### src/rtl/qs_range_stack_if.sv
// qs_range_stack_if: push/pop command and status bundle between sort controller (master) and stack (slave)
interface qs_range_stack_if #(parameter int WORD_SIZE = 16);
  logic                 push_en;
  logic                 pop_en;
  logic [WORD_SIZE-1:0] stack_data_in1;
  logic [WORD_SIZE-1:0] stack_data_in2;
  logic [WORD_SIZE-1:0] stack_data_out1;
  logic [WORD_SIZE-1:0] stack_data_out2;
  logic [WORD_SIZE-1:0] stack_pointer;
  logic [4:0]           count;
  logic                 busy;
  logic                 done;
  logic                 full;
  logic                 empty;
  logic                 overflow_err;
  logic                 underflow_err;
  logic                 protocol_err;
  modport master (
    output push_en, pop_en, stack_data_in1, stack_data_in2,
    input  stack_data_out1, stack_data_out2, stack_pointer, count, busy, done,
           full, empty, overflow_err, underflow_err, protocol_err
  );
  modport slave (
    input  push_en, pop_en, stack_data_in1, stack_data_in2,
    output stack_data_out1, stack_data_out2, stack_pointer, count, busy, done,
           full, empty, overflow_err, underflow_err, protocol_err
  );
endinterface

### src/rtl/qs_range_stack.sv
// qs_range_stack: edge-triggered (lo,hi) push/pop stack with fixed-latency done handshake
module qs_range_stack #(
  parameter int WORD_SIZE = 16,
  parameter int DEPTH     = 16,
  parameter int LAT       = 4
) (
  input logic               clk,
  input logic               reset_n,
  qs_range_stack_if.slave   bus
);
  localparam int AW = $clog2(DEPTH);
  typedef enum logic [1:0] {IDLE, EXEC, WAIT, DONE} state_t;
  state_t               state_q, state_d;
  logic [AW:0]          sp_q, sp_d;
  logic [4:0]           count_q, count_d;
  logic [WORD_SIZE-1:0] out1_q, out1_d, out2_q, out2_d, in1_q, in1_d, in2_q, in2_d;
  logic                 op_pop_q, op_pop_d;
  logic                 push_prev_q, pop_prev_q;
  logic                 ovf_q, ovf_d, unf_q, unf_d, prot_q, prot_d;
  logic [2*WORD_SIZE-1:0] mem [DEPTH];
  logic                 push_rise, pop_rise, full, empty, mem_we;
  logic [AW-1:0]        top;
  always_comb begin
    push_rise = bus.push_en & ~push_prev_q;
    pop_rise  = bus.pop_en & ~pop_prev_q;
    full      = sp_q == (AW+1)'(DEPTH);
    empty     = sp_q == '0;
    top       = sp_q[AW-1:0] - AW'(1);
    state_d   = state_q;
    sp_d      = sp_q;
    count_d   = (state_q != IDLE && count_q != 5'd31) ? count_q + 5'd1 : count_q;
    out1_d    = out1_q;
    out2_d    = out2_q;
    in1_d     = in1_q;
    in2_d     = in2_q;
    op_pop_d  = op_pop_q;
    ovf_d     = ovf_q;
    unf_d     = unf_q;
    prot_d    = prot_q;
    mem_we    = 1'b0;
    case (state_q)
      IDLE: begin
        if (push_rise && pop_rise) prot_d = 1'b1;
        else if (push_rise || pop_rise) begin
          state_d  = EXEC;
          count_d  = 5'd1;
          op_pop_d = pop_rise;
          in1_d    = bus.stack_data_in1;
          in2_d    = bus.stack_data_in2;
        end
      end
      EXEC: begin
        state_d = count_q >= 5'(LAT-2) ? DONE : WAIT;
        if (op_pop_q) begin
          unf_d  = unf_q | empty;
          sp_d   = empty ? sp_q : sp_q - 1'b1;
          out1_d = empty ? out1_q : mem[top][2*WORD_SIZE-1:WORD_SIZE];
          out2_d = empty ? out2_q : mem[top][WORD_SIZE-1:0];
        end else begin
          ovf_d  = ovf_q | full;
          sp_d   = full ? sp_q : sp_q + 1'b1;
          mem_we = !full;
        end
      end
      WAIT: state_d = count_q >= 5'(LAT-2) ? DONE : WAIT;
      default: state_d = IDLE;
    endcase
  end
  always_ff @(posedge clk) begin
    if (!reset_n) begin
      state_q     <= IDLE;
      sp_q        <= '0;
      count_q     <= '0;
      out1_q      <= '0;
      out2_q      <= '0;
      in1_q       <= '0;
      in2_q       <= '0;
      op_pop_q    <= 1'b0;
      push_prev_q <= 1'b0;
      pop_prev_q  <= 1'b0;
      ovf_q       <= 1'b0;
      unf_q       <= 1'b0;
      prot_q      <= 1'b0;
    end else begin
      state_q     <= state_d;
      sp_q        <= sp_d;
      count_q     <= count_d;
      out1_q      <= out1_d;
      out2_q      <= out2_d;
      in1_q       <= in1_d;
      in2_q       <= in2_d;
      op_pop_q    <= op_pop_d;
      push_prev_q <= bus.push_en;
      pop_prev_q  <= bus.pop_en;
      ovf_q       <= ovf_d;
      unf_q       <= unf_d;
      prot_q      <= prot_d;
    end
  end
  always_ff @(posedge clk) begin
    if (reset_n && mem_we) mem[sp_q[AW-1:0]] <= {in1_q, in2_q};
  end
  assign bus.stack_data_out1 = out1_q;
  assign bus.stack_data_out2 = out2_q;
  assign bus.stack_pointer   = WORD_SIZE'(sp_q);
  assign bus.count           = count_q;
  assign bus.busy            = state_q != IDLE;
  assign bus.done            = state_q == DONE;
  assign bus.full            = full;
  assign bus.empty           = empty;
  assign bus.overflow_err    = ovf_q;
  assign bus.underflow_err   = unf_q;
  assign bus.protocol_err    = prot_q;
endmodule

### src/flat_wrapper.sv
// flat-port wrapper written by rule: the top's interface ports become plain ports
module qs_range_stack_flat 
#(
  parameter int WORD_SIZE = 16,
  parameter int DEPTH     = 16,
  parameter int LAT       = 4
)
  (clk, reset_n, bus_push_en, bus_pop_en, bus_stack_data_in1, bus_stack_data_in2, bus_stack_data_out1, bus_stack_data_out2, bus_stack_pointer, bus_count, bus_busy, bus_done, bus_full, bus_empty, bus_overflow_err, bus_underflow_err, bus_protocol_err);
  qs_range_stack_if #(.WORD_SIZE(WORD_SIZE)) bus_i ();
  input logic clk;
  input logic reset_n;
  input wire logic [$bits(bus_i.push_en)-1:0] bus_push_en;
  input wire logic [$bits(bus_i.pop_en)-1:0] bus_pop_en;
  input wire logic [$bits(bus_i.stack_data_in1)-1:0] bus_stack_data_in1;
  input wire logic [$bits(bus_i.stack_data_in2)-1:0] bus_stack_data_in2;
  output wire logic [$bits(bus_i.stack_data_out1)-1:0] bus_stack_data_out1;
  output wire logic [$bits(bus_i.stack_data_out2)-1:0] bus_stack_data_out2;
  output wire logic [$bits(bus_i.stack_pointer)-1:0] bus_stack_pointer;
  output wire logic [$bits(bus_i.count)-1:0] bus_count;
  output wire logic [$bits(bus_i.busy)-1:0] bus_busy;
  output wire logic [$bits(bus_i.done)-1:0] bus_done;
  output wire logic [$bits(bus_i.full)-1:0] bus_full;
  output wire logic [$bits(bus_i.empty)-1:0] bus_empty;
  output wire logic [$bits(bus_i.overflow_err)-1:0] bus_overflow_err;
  output wire logic [$bits(bus_i.underflow_err)-1:0] bus_underflow_err;
  output wire logic [$bits(bus_i.protocol_err)-1:0] bus_protocol_err;
  assign bus_i.push_en = bus_push_en;
  assign bus_i.pop_en = bus_pop_en;
  assign bus_i.stack_data_in1 = bus_stack_data_in1;
  assign bus_i.stack_data_in2 = bus_stack_data_in2;
  assign bus_stack_data_out1 = bus_i.stack_data_out1;
  assign bus_stack_data_out2 = bus_i.stack_data_out2;
  assign bus_stack_pointer = bus_i.stack_pointer;
  assign bus_count = bus_i.count;
  assign bus_busy = bus_i.busy;
  assign bus_done = bus_i.done;
  assign bus_full = bus_i.full;
  assign bus_empty = bus_i.empty;
  assign bus_overflow_err = bus_i.overflow_err;
  assign bus_underflow_err = bus_i.underflow_err;
  assign bus_protocol_err = bus_i.protocol_err;
  qs_range_stack #(.WORD_SIZE(WORD_SIZE), .DEPTH(DEPTH), .LAT(LAT)) u_core (.clk(clk), .reset_n(reset_n), .bus(bus_i));
endmodule
### config.mk
export PLATFORM = ihp-sg13g2
export DESIGN_NAME = qs_range_stack_flat
export DESIGN_NICKNAME = d
export VERILOG_FILES = /design/src/rtl/qs_range_stack_if.sv /design/src/rtl/qs_range_stack.sv /design/src/flat_wrapper.sv
export SDC_FILE = /design/constraint.sdc
export NUM_CORES = 1
export LEC_CHECK = 0
export ABC_AREA = 1
export BUFFER_PORTS_ARGS = -buffer_cell sg13g2_buf_4
export CORE_ASPECT_RATIO = 0.75
export CORE_MARGIN = 18
export CORE_UTILIZATION = 40
export DETAILED_ROUTE_END_ITERATION = 8
export SETUP_SLACK_MARGIN = 0.2
export SYNTH_ARGS = -nofsm -noshare
export SYNTH_HDL_FRONTEND = slang
export SYNTH_SLANG_ARGS = --single-unit
### constraint.sdc
create_clock -name clk -period 1.25 [get_ports clk]
set_input_delay 0.0625 -clock clk [delete_from_list [all_inputs] [get_ports clk]]
set_output_delay 0.0625 -clock clk [all_outputs]
set_load 0.01 [all_outputs]
==> results.py, run 1 <==
metrics = {
    "global_route": {
        "antenna_violations_before_repair": 0,
        "grt_pass1_wl_mm": 185.0,
        "grt_overflow_total": 0,
        "grt_pass1_vias": 25430,
        "grt_util_all_layers": 0.09954,
        "pin_count_of_the_biggest_net_entering_global_routing": 17,
    },
    "layout": {
        "final_area_sq_um": 77540,
        "multi_input_comb_area_sq_um": 21590,
        "antenna_cells_inserted": 0,
        "finalNonFillerCells": 4639,
        "nNetsFinal": 4671,
        "drive_gt1_frac": 0.2820,
        "seqCellArea_sq_um": 29100,
        "area.growth.synth_to_final_pct": 47.52,
        "fillers": 6304,
        "fin_util": 0.5983,
    },
    "floorplan": {
        "initial_core_util": 0.4056,
        "core_area_sq_um": 129600,
        "floorplan.die.width_um": 454.6,
        "tap-cell-count": 0,
        "die_height_um": 349.9,
        "overall_die_area_sq_um": 159100,
        "placementRows": 82,
        "ioPinCount": 96,
    },
    "drt": {
        "vias_per_cell": 5.536,
        "route.vias.total": 25680,
        "antenna_left": 0,
        "detail_route.first_pass.iterations": 5,
        "wirelength_metal2_mm": 67.15,
        "drc": 0,
        "routed-wl-metal4_mm": 4.966,
        "wl_mm": 131.7,
        "route.top_layer_used": "Metal5",
        "avgRoutedWirePerCell_um": 28.38,
        "first_iter_violations": 1397,
        "routed-wl-metal3_mm": 59.50,
    },
    "pwr": {
        "total_power_mw": 55.38,
        "p_leak_nw": 4031,
        "power-per-cell-area_nw_per_um2": 714.2,
        "worst_ir_drop_on_vdd_mv": 69.97,
    },
    "timing": {
        "max-slew-margin-rel": 0.8486,
        "drv_slew": 0,
        "final.setup.worst_slack_ns": -0.2747,
        "setup_violations": 552,
        "layout_min_cycle_time_ns": 1.525,
        "rsz0062_at_grt": "true",
        "max_fanout_violation_count": 1,
        "tightest_slew_ns": 0.3796,
        "hold_viol": 0,
        "skew_ns": 0.009741,
        "timing.final.crit_share": 1.220,
        "timing.fmax_mhz": 655.8,
    },
    "clock_tree": {
        "numClockSinks": 594,
        "number_of_buffers_on_the_longest_clock_path": 3,
        "clk_pin_slew_worst_paths_ns": 0.03,
        "clk_latency_ns": 0.34,
        "tritoncts.num_buffers": 92,
        "cts.root.buffer_cell": "sg13g2_buf_16",
        "cts_tree": "done",
        "ctsHtreeMaxLevel": 4,
    },
    "min_path": {
        "min-delay-path-class": "in2reg",
    },
    "worst_setup_path": {
        "critical_path.max_stage_delay_ns": 0.20,
        "critical_path.max_fanout": 3,
        "cp-end-kind": "flip-flop",
        "critical_path.n_buffers_inverters": 9,
        "setup.worst_path.class": "reg2reg",
        "top_delay_family_on_crit_path": "buffers and inverters",
        "critical_path.most_common_cell": "sg13g2_buf_2",
        "worst_ep_arrival_time_ns": 1.73,
        "cp_cell_sequence": "nor2_2 -> buf_8 -> buf_8 -> buf_1 -> buf_2 -> buf_2 -> buf_1 -> buf_2 -> buf_8 -> buf_2 -> o21ai_1 -> o21ai_1 -> xor2_1 -> a21oi_1",
        "slowest_stage": "sg13g2_dfrbpq_2",
        "reg2reg_setup_slack_ns": -0.27,
        "crit_required_ns": 1.46,
        "startpoint_type": "flip-flop",
    },
    "logic_synthesis": {
        "ys_types": 28,
        "synth.cell_area_sq_um": 52560,
        "postSynthAreaPerCell_sq_um": 15.56,
        "synthDominantAreaCellType": "sg13g2_dfrbpq_1",
        "synth_area_leaders": "sg13g2_dfrbpq_1 55%, sg13g2_nand2_1 15%, sg13g2_o21ai_1 6.3%, sg13g2_nor2_1 4.9%, sg13g2_a21oi_1 4.5%",
        "synth.top_cell.area_share": 0.5536,
        "postSynthCellCount": 3378,
        "seq_cells_post_synth": 594,
        "yosysSeqAreaShare": 0.5536,
        "synth-warning-count": 1,
        "synth_most_common_cell": "sg13g2_nand2_1",
        "yosys_most_used_dff": "sg13g2_dfrbpq_1",
        "most_instantiated_cells_after_synthesis": "1069 x sg13g2_nand2_1, 594 x sg13g2_dfrbpq_1, 367 x sg13g2_o21ai_1, 356 x sg13g2_nor2_1, 259 x sg13g2_a21oi_1",
    },
    "status": {
        "status": "finished with violations",
        "violations": "max-fanout violations, negative setup slack",
    },
    "placed_design": {
        "gp_congestion": 0.4566,
        "postPlaceCellArea_sq_um": 62350,
        "place.port_buffers": 84,
        "dp.cells": 4347,
        "hpwlAfterDp_mm": 91.80,
        "placement.setup.worst_slack_ns": -0.4724,
    },
    "flow_run": {
        "max_capacitance_violation_total": 0,
    },
}
-- layout by cell type (no fill, tap or decap), drive strengths merged --
master,synthesis,routed
nand2,1072,1072
buf,280,904
tiehi,1,594
dfrbpq,594,594
o21ai,367,367
nor2,367,367
a21oi,259,259
nand3,228,228
inv,120,120
nor2b,66,66
dlygate4sd3,0,34
tielo,1,11
nor3,8,8
xnor2,6,6
xor2,4,4
and3,1,1
and2,1,1
nor4,1,1
nand2b,1,1
nand4,1,1
-- metrics by stage --
stage	TNS, ns	hold WS [ns]
after global routing	-129.60	0.05271
after CTS	-49.78	0.007964
after global placement	-53.65	0.2129
after floorplan	0	0.1419
after detailed placement	-67.53	0.2153
final	-84.59	0.09057
-- metal layers --
metal   vias to the layer above  GRT usage
Metal5                        -          0
Metal2                    11740     0.2285
Metal3                      673     0.1731
Metal4                        8   0.001900
Metal1                    13260          -
-- power breakdown --
part / switching, mW / internal [mW] / total (mW)
registers: 0.742 / 28.3 / 29.0
logic: 4.66 / 4.33 / 8.99
clock network: 5.95 / 11.4 / 17.3
-- area by class of cell --
| type | count | area share |
|---|---|---|
| sequential | 594 | 0.3754 |
| multi-input combinational | 2382 | 0.2785 |
| timing repair buffer | 840 | 0.2228 |
| clock buffer | 98 | 0.05733 |
| tie | 605 | 0.05663 |
| inverter | 120 | 0.009384 |
-- worst register-to-register path, stage delays in order, from the launching register on --
cell             delay (ns)
sg13g2_dfrbpq_2        0.20
sg13g2_nor2_2          0.10
sg13g2_buf_8           0.10
sg13g2_buf_8           0.07
sg13g2_buf_1           0.07
sg13g2_buf_2           0.09
sg13g2_buf_2           0.09
sg13g2_buf_1           0.08
sg13g2_buf_2           0.08
sg13g2_buf_8           0.07
sg13g2_buf_2           0.07
sg13g2_o21ai_1         0.06
sg13g2_o21ai_1         0.08
sg13g2_xor2_1          0.15
sg13g2_a21oi_1         0.09
-- timing repair --
item / 4_1_cts / 5_1_grt
hold endpoints to repair: 35 / 0
setup buffers: 80 / 80
pin swaps: 47 / 50
resized for setup: 534 / 580
hold buffers: 34 / 0
endpoints found under the setup margin: 591 / 594
-- flip-flops by register name, indices dropped and copies added (netlist names) --
register	cells
u_core.bus.stack_data_out1	16
u_core.in1_q	16
u_core.sp_q	5
u_core.bus.underflow_err	1
u_core.push_prev_q	1
u_core.mem	512
u_core.bus.overflow_err	1
u_core.in2_q	16
u_core.bus.count	5
u_core.bus.protocol_err	1
u_core.bus.stack_data_out2	16
u_core.pop_prev_q	1
u_core.state_q	2
u_core.op_pop_q	1
-- cell families after synthesis --
kind of cell           synth area share
AND/OR/NAND/NOR                  0.2530
AO/OA/AOI/OAI                    0.1080
flip-flops                       0.5536
buffers and inverters           0.08229
XOR/XNOR                       0.002762
other                         0.0002762
-- worst paths after layout --
kind	to	from	cells after the start
max reg2reg	u_core.sp_q[3]	u_core.sp_q[0]	14
min reg2reg	u_core.mem[0][21]	u_core.mem[0][21]	2
min	u_core.op_pop_q	bus_pop_en	5
max	u_core.sp_q[3]	u_core.sp_q[0]	14
No activity file was read; power rests on OpenSTA's default activity.
==> inputs of run 2 (changes only) <==
--- a/config.mk
+++ b/config.mk
@@ -11,6 +11,7 @@
 export CORE_MARGIN = 18
 export CORE_UTILIZATION = 40
 export DETAILED_ROUTE_END_ITERATION = 8
+export PLACE_DENSITY = 0.59
 export SETUP_SLACK_MARGIN = 0.2
 export SYNTH_ARGS = -nofsm -noshare
 export SYNTH_HDL_FRONTEND = slang
==> run 2 against run 1 <==
The flow still finishes with violations (max-fanout violations, negative setup slack). Wire length shrank 5.0%. Largest power group unchanged. Sequential cell count is the same. Sequential power is essentially flat.
==> results.py, run 2 (synthesis results as in run 1) <==
metrics = {
    "global_route": {
        "grt_pass1_wl_mm": 181.9,
        "pin_count_of_the_biggest_net_entering_global_routing": 17,
        "grt_overflow_total": 0,
        "grt_pass1_vias": 25170,
        "antenna_violations_before_repair": 0,
        "grt_util_all_layers": 0.09825,
    },
    "clock_tree": {
        "cts.root.buffer_cell": "sg13g2_buf_16",
        "clk_pin_slew_worst_paths_ns": 0.03,
        "cts_tree": "done",
        "number_of_buffers_on_the_longest_clock_path": 3,
        "clk_latency_ns": 0.35,
        "ctsHtreeMaxLevel": 4,
        "tritoncts.num_buffers": 92,
        "numClockSinks": 594,
    },
    "drt": {
        "route.vias.total": 24610,
        "vias_per_cell": 5.361,
        "avgRoutedWirePerCell_um": 27.24,
        "wl_mm": 125.1,
        "antenna_left": 0,
        "detail_route.first_pass.iterations": 5,
        "first_iter_violations": 1219,
        "drc": 0,
    },
    "placed_design": {
        "dp.cells": 4355,
        "gp_congestion": 0.4604,
        "hpwlAfterDp_mm": 90.80,
        "postPlaceCellArea_sq_um": 62590,
        "place.port_buffers": 84,
        "placement.setup.worst_slack_ns": -0.4280,
    },
    "timing": {
        "max-slew-margin-rel": 0.8600,
        "setup_violations": 534,
        "rsz0062_at_grt": "true",
        "timing.final.crit_share": 1.152,
        "max_fanout_violation_count": 1,
        "final.setup.worst_slack_ns": -0.1900,
        "tightest_slew_ns": 0.3510,
        "skew_ns": 0.01160,
        "hold_viol": 0,
        "timing.fmax_mhz": 694.4,
        "drv_slew": 0,
        "layout_min_cycle_time_ns": 1.440,
    },
    "layout": {
        "multi_input_comb_area_sq_um": 21230,
        "drive_gt1_frac": 0.2577,
        "finalNonFillerCells": 4591,
        "most-common-layout-cells": "953 x sg13g2_nand2_1, 594 x sg13g2_tiehi, 591 x sg13g2_dfrbpq_1",
        "seqCellArea_sq_um": 29100,
        "fillers": 6683,
        "antenna_cells_inserted": 0,
        "fin_util": 0.5833,
        "nNetsFinal": 4623,
        "area.growth.synth_to_final_pct": 43.81,
        "final_area_sq_um": 75590,
        "most_common_cell_after_layout_fill_and_taps_aside": "sg13g2_nand2_1",
        "largest_reg_flops": 512,
    },
    "worst_setup_path": {
        "critical_path.max_fanout": 5,
        "worstSetupPathDepth": 12,
        "startpoint_type": "flip-flop",
        "setup.worst_path.class": "reg2reg",
        "reg2reg_setup_slack_ns": -0.19,
        "worst_ep_arrival_time_ns": 1.65,
        "critPathLaunch": "u_core.state_q[0]",
        "crit_required_ns": 1.46,
        "critical_path.max_stage_delay_ns": 0.17,
        "rr_endpoint": "u_core.mem[13][6]",
        "worst_reg_to_reg_cells": 12,
        "top_delay_family_on_crit_path": "simple AND/OR/NAND/NOR gates",
        "cp_cell_sequence": "nor2b_2 -> inv_2 -> nor3_2 -> nand2_2 -> nor2_2 -> inv_2 -> nor2_2 -> buf_8 -> buf_16 -> buf_1 -> nor2_1 -> a21oi_1",
        "worst_r2r_startpoint": "u_core.state_q[0]",
        "slowest_stage": "sg13g2_dfrbpq_1",
        "crit_path_end": "u_core.mem[13][6]",
        "cp-end-kind": "flip-flop",
        "critical_path.n_buffers_inverters": 5,
    },
    "floorplan": {
        "core_area_sq_um": 129600,
        "ioPinCount": 96,
        "die_height_um": 349.9,
        "floorplan.die.width_um": 454.6,
        "initial_core_util": 0.4056,
        "tap-cell-count": 0,
        "placementRows": 82,
        "overall_die_area_sq_um": 159100,
    },
    "pwr": {
        "total_power_mw": 55.70,
        "p_leak_nw": 4062,
        "power-per-cell-area_nw_per_um2": 736.9,
        "worst_ir_drop_on_vdd_mv": 16.37,
    },
    "status": {
        "status": "finished with violations",
        "violations": "max-fanout violations, negative setup slack",
    },
    "min_path": {
        "min-delay-path-class": "in2reg",
    },
    "flow_run": {
        "max_capacitance_violation_total": 0,
    },
}
-- run 2: cell types whose count changed in the layout (fill, tap and decap cells not counted), sizes merged --
cell  delta
buf     -48
-- run 2: how the worst min path moves through the flow --
stage                          start  slack [ns]  depth (start not counted)           endpoint
after floorplan           bus_pop_en        0.14                          2  u_core.pop_prev_q
after global placement    bus_pop_en        0.21                          3  u_core.pop_prev_q
after detailed placement  bus_pop_en        0.21                          3  u_core.pop_prev_q
after CTS                 bus_pop_en       0.009                          5    u_core.op_pop_q
after global routing      bus_pop_en        0.02                          5    u_core.op_pop_q
final                     bus_pop_en        0.06                          5    u_core.op_pop_q
-- run 2: timing repair --
action	4_1_cts	5_1_grt
pin swaps	31	63
resized for setup	369	525
hold endpoints to repair	35	0
setup endpoints to repair	592	594
setup buffers	55	49
hold buffers	34	0
-- run 2: metal layers --
metal | global-route usage | vias up | wire length, um | share of wire
Metal1 | - | 13130 | - | -
Metal2 | 0.2228 | 11060 | 63700 | 0.51
Metal4 | 0.001452 | 0 | 2863 | 0.023
Metal3 | 0.1734 | 419 | 58510 | 0.47
Metal5 | 0 | - | 0 | 0
-- run 2: area by class of cell --
type	instances	area share
Sequential cell	594	0.3850
Multi-Input combinational cell	2382	0.2808
Timing Repair Buffer	792	0.2079
Clock buffer	98	0.05881
Tie cell	605	0.05809
Inverter	120	0.009289
-- run 2: tightest hold or removal path, cell delays in order --
cell,delay (ns)
sg13g2_buf_4,0.06
sg13g2_nor2b_1,0.08
sg13g2_buf_1,0.08
sg13g2_nand2_1,0.05
sg13g2_o21ai_1,0.04
-- run 2: where the power goes --
part           internal, mW  switching, mW  total, mW
sequential             28.3          0.682       29.0
clock                  11.4           5.92       17.3
combinational          4.82           4.60       9.42
total                  44.5           11.2       55.7
-- run 2: metrics by stage --
stage	hold WS [ns]	TNS [ns]
6_report	0.05983	-59.83
5_1_grt	0.02249	-102.80
4_1_cts	0.008657	-28.74
3_5_place_dp	0.2142	-78.41
3_3_place_gp	0.2147	-53.26
2_1_floorplan	0.1419	0
==> inputs of run 3 (changes only) <==
--- a/config.mk
+++ b/config.mk
@@ -9,9 +9,9 @@
 export BUFFER_PORTS_ARGS = -buffer_cell sg13g2_buf_4
 export CORE_ASPECT_RATIO = 0.75
 export CORE_MARGIN = 18
-export CORE_UTILIZATION = 40
+export CORE_UTILIZATION = 35
 export DETAILED_ROUTE_END_ITERATION = 8
-export PLACE_DENSITY = 0.59
+export PLACE_DENSITY = 0.53
 export SETUP_SLACK_MARGIN = 0.2
 export SYNTH_ARGS = -nofsm -noshare
 export SYNTH_HDL_FRONTEND = slang
==> run 3 against run 2 <==
The run still ends with max-fanout violations, negative setup slack unresolved. Cell count increased by 0.15%. Final area increased by 0.38%. Clock-buffer cell count is the same. Via count shrank 0.79%. Utilization fell by 7.3 points. Sequential power barely moved. Critical endpoint is now u_core.mem[3][10]. Largest cell class unchanged.
==> results.py, run 3 (synthesis results as in run 1) <==
metrics = {
    "drt": {
        "avgRoutedWirePerCell_um": 27.98,
        "first_iter_violations": 1063,
        "wl_mm": 128.7,
        "vias_per_cell": 5.310,
        "drc": 0,
        "detail_route.first_pass.iterations": 5,
        "antenna_left": 0,
        "route.vias.total": 24420,
    },
    "floorplan": {
        "overall_die_area_sq_um": 179700,
        "ioPinCount": 96,
        "initial_core_util": 0.3536,
        "core_area_sq_um": 148700,
        "tap-cell-count": 0,
        "placementRows": 88,
        "floorplan.die.width_um": 483.5,
        "die_height_um": 371.6,
    },
    "timing": {
        "setup_violations": 551,
        "tightest_slew_ns": 0.3041,
        "drv_slew": 0,
        "skew_ns": 0.01497,
        "layout_min_cycle_time_ns": 1.444,
        "max_fanout_violation_count": 2,
        "timing.fmax_mhz": 692.3,
        "hold_viol": 0,
        "final.setup.worst_slack_ns": -0.1944,
        "timing.final.crit_share": 1.156,
        "rsz0062_at_grt": "true",
        "max-slew-margin-rel": 0.8787,
    },
    "layout": {
        "most_common_cell_after_layout_fill_and_taps_aside": "sg13g2_nand2_1",
        "finalNonFillerCells": 4598,
        "fillers": 8361,
        "drive_gt1_frac": 0.2454,
        "nNetsFinal": 4629,
        "largest_reg_flops": 512,
        "most-common-layout-cells": "981 x sg13g2_nand2_1, 594 x sg13g2_tiehi, 591 x sg13g2_dfrbpq_1",
        "area.growth.synth_to_final_pct": 44.35,
    },
    "global_route": {
        "metal2_usage": 0.2014,
        "globalRoutemetal4Util": 0.0002096,
        "grt_pass1_vias": 25400,
        "antenna_violations_before_repair": 1,
        "pin_count_of_the_biggest_net_entering_global_routing": 17,
        "grt_util_all_layers": 0.09115,
        "grt_pass1_wl_mm": 187.9,
        "grt_overflow_total": 0,
        "grt.metal3_usage": 0.1658,
        "grt_most_used_layer": "Metal2",
    },
    "pwr": {
        "power_frac_clock": 0.315,
        "cell_internal_pwr_mw": 43.94,
        "p_seq_frac": 0.525,
        "total_power_mw": 55.15,
        "power.switching_mw": 11.20,
        "netSwitchingFraction": 0.2032,
        "worst_ir_drop_on_vdd_mv": 39.97,
        "power-per-cell-area_nw_per_um2": 726.8,
        "p_leak_nw": 5199,
        "p_comb_frac": 0.160,
    },
    "placed_design": {
        "place.port_buffers": 84,
        "hpwlAfterDp_mm": 95.67,
        "gp_congestion": 0.4492,
        "dp.cells": 4360,
    },
    "clock_tree": {
        "tritoncts.num_buffers": 92,
        "cts.root.buffer_cell": "sg13g2_buf_16",
        "clk_pin_slew_worst_paths_ns": 0.03,
        "cts_tree": "done",
        "number_of_buffers_on_the_longest_clock_path": 3,
        "clk_latency_ns": 0.35,
        "ctsHtreeMaxLevel": 4,
        "numClockSinks": 594,
    },
    "flow_run": {
        "max_capacitance_violation_total": 0,
    },
    "worst_setup_path": {
        "critPathLaunch": "u_core.sp_q[1]",
        "crit_required_ns": 1.47,
        "worst_ep_arrival_time_ns": 1.67,
        "cp_cell_sequence": "nor2_2 -> buf_8 -> inv_8 -> nor2_2 -> nand2_2 -> nand2_2 -> nor2_2 -> inv_2 -> nor2_2 -> buf_8 -> buf_16 -> buf_8 -> nor2_2 -> a21oi_2",
        "critical_path.max_stage_delay_ns": 0.20,
        "critical_path.most_common_cell": "sg13g2_nor2_2",
        "reg2reg_setup_slack_ns": -0.19,
        "rr_endpoint": "u_core.mem[3][10]",
        "worst_reg_to_reg_cells": 14,
        "critical_path.max_fanout": 8,
        "slowest_stage": "sg13g2_dfrbpq_2",
        "startpoint_type": "flip-flop",
        "crit_path_end": "u_core.mem[3][10]",
        "cp-end-kind": "flip-flop",
        "setup.worst_path.class": "reg2reg",
        "worst_r2r_startpoint": "u_core.sp_q[1]",
    },
    "status": {
        "status": "finished with violations",
        "violations": "max-fanout violations, negative setup slack",
    },
    "min_path": {
        "min-delay-path-class": "in2reg",
    },
}
[run 3: changes by cell type in the layout (fill, tap and decap cells not counted), moves of 21 or more]
cell | previous run | this run
sg13g2_nand2_2 | 119 | 91
sg13g2_nor2_2 | 239 | 216
sg13g2_nand2_1 | 953 | 981
sg13g2_buf_16 | 240 | 261
sg13g2_nor2_1 | 128 | 151
sg13g2_buf_8 | 196 | 174
[run 3: how the worst min path moves through the flow]
stage,from,endpoint,slack [ns],depth (start not counted)
CTS,reset_n,u_core.bus.overflow_err,-0.02,6
floorplan,bus_pop_en,u_core.pop_prev_q,0.14,2
global placement,bus_pop_en,u_core.pop_prev_q,0.22,3
global route,reset_n,u_core.bus.overflow_err,0.03,6
finish,reset_n,u_core.bus.overflow_err,0.07,6
detailed placement,bus_pop_en,u_core.pop_prev_q,0.22,3
[run 3: stage by stage]
step,area [sq um],hold slack [ns],utilization,setup WS [ns],setup TNS [ns]
floorplan,57710,0.1419,-,0.08796,0
global placement,62420,0.2176,0.4199,-0.3694,-78.36
detailed placement,62440,0.2164,0.4200,-0.5649,-94.51
CTS,72820,-0.01604,0.4899,-0.1609,-46.23
global route,75870,0.03155,0.5104,-0.2848,-106.51
finish,75870,0.06994,0.5104,-0.1944,-63.77
[run 3: cell type report]
type                    instances  area [sq um]  area share
diodes                          1         5.443  0.00007174
clock buffers                  98          4445     0.05859
inverters                     120         709.4    0.009350
multi-input cells            2382         21000      0.2767
flip-flops and latches        594         29100      0.3836
tie cells                     605          4391     0.05787
repair buffers                798         16220      0.2138
[run 3: routing by layer]
| metal | up-vias | routed length [um] | part of all wire |
|---|---|---|---|
| Metal5 | - | 19 | 0.00015 |
| Metal4 | 2 | 1872 | 0.015 |
| Metal3 | 274 | 62620 | 0.49 |
| Metal2 | 10970 | 64160 | 0.50 |
| Metal1 | 13170 | - | - |
[run 3: worst max-delay path, delay by kind of cell (launching register included)]
| family | cells | cell delay, ns |
|---|---|---|
| AOI/OAI and AO/OA | 1 | 0.06 |
| and+or+nand+nor | 7 | 0.57 |
| DFF | 1 | 0.20 |
| buffers and inverters | 6 | 0.49 |
[run 3: timing repair]
item                       4_1_cts  5_1_grt
pin swaps                       50       26
hold endpoints to repair        37        0
gates cloned                     0        0
setup endpoints to repair      588      591
gates resized for setup        533      337
setup buffers                   79       26
hold buffers                    34        0
[run 3: power by group through the flow]
stage          sequential [mW]  combinational, mW  clock, mW
5_1_grt                   29.1               9.62       18.3
4_1_cts                   28.9               8.49       17.6
2_1_floorplan             28.9               3.69          0
6_report                  29.0               8.81       17.4
3_3_place_gp              29.1               6.74          0
3_5_place_dp              29.1               6.78          0
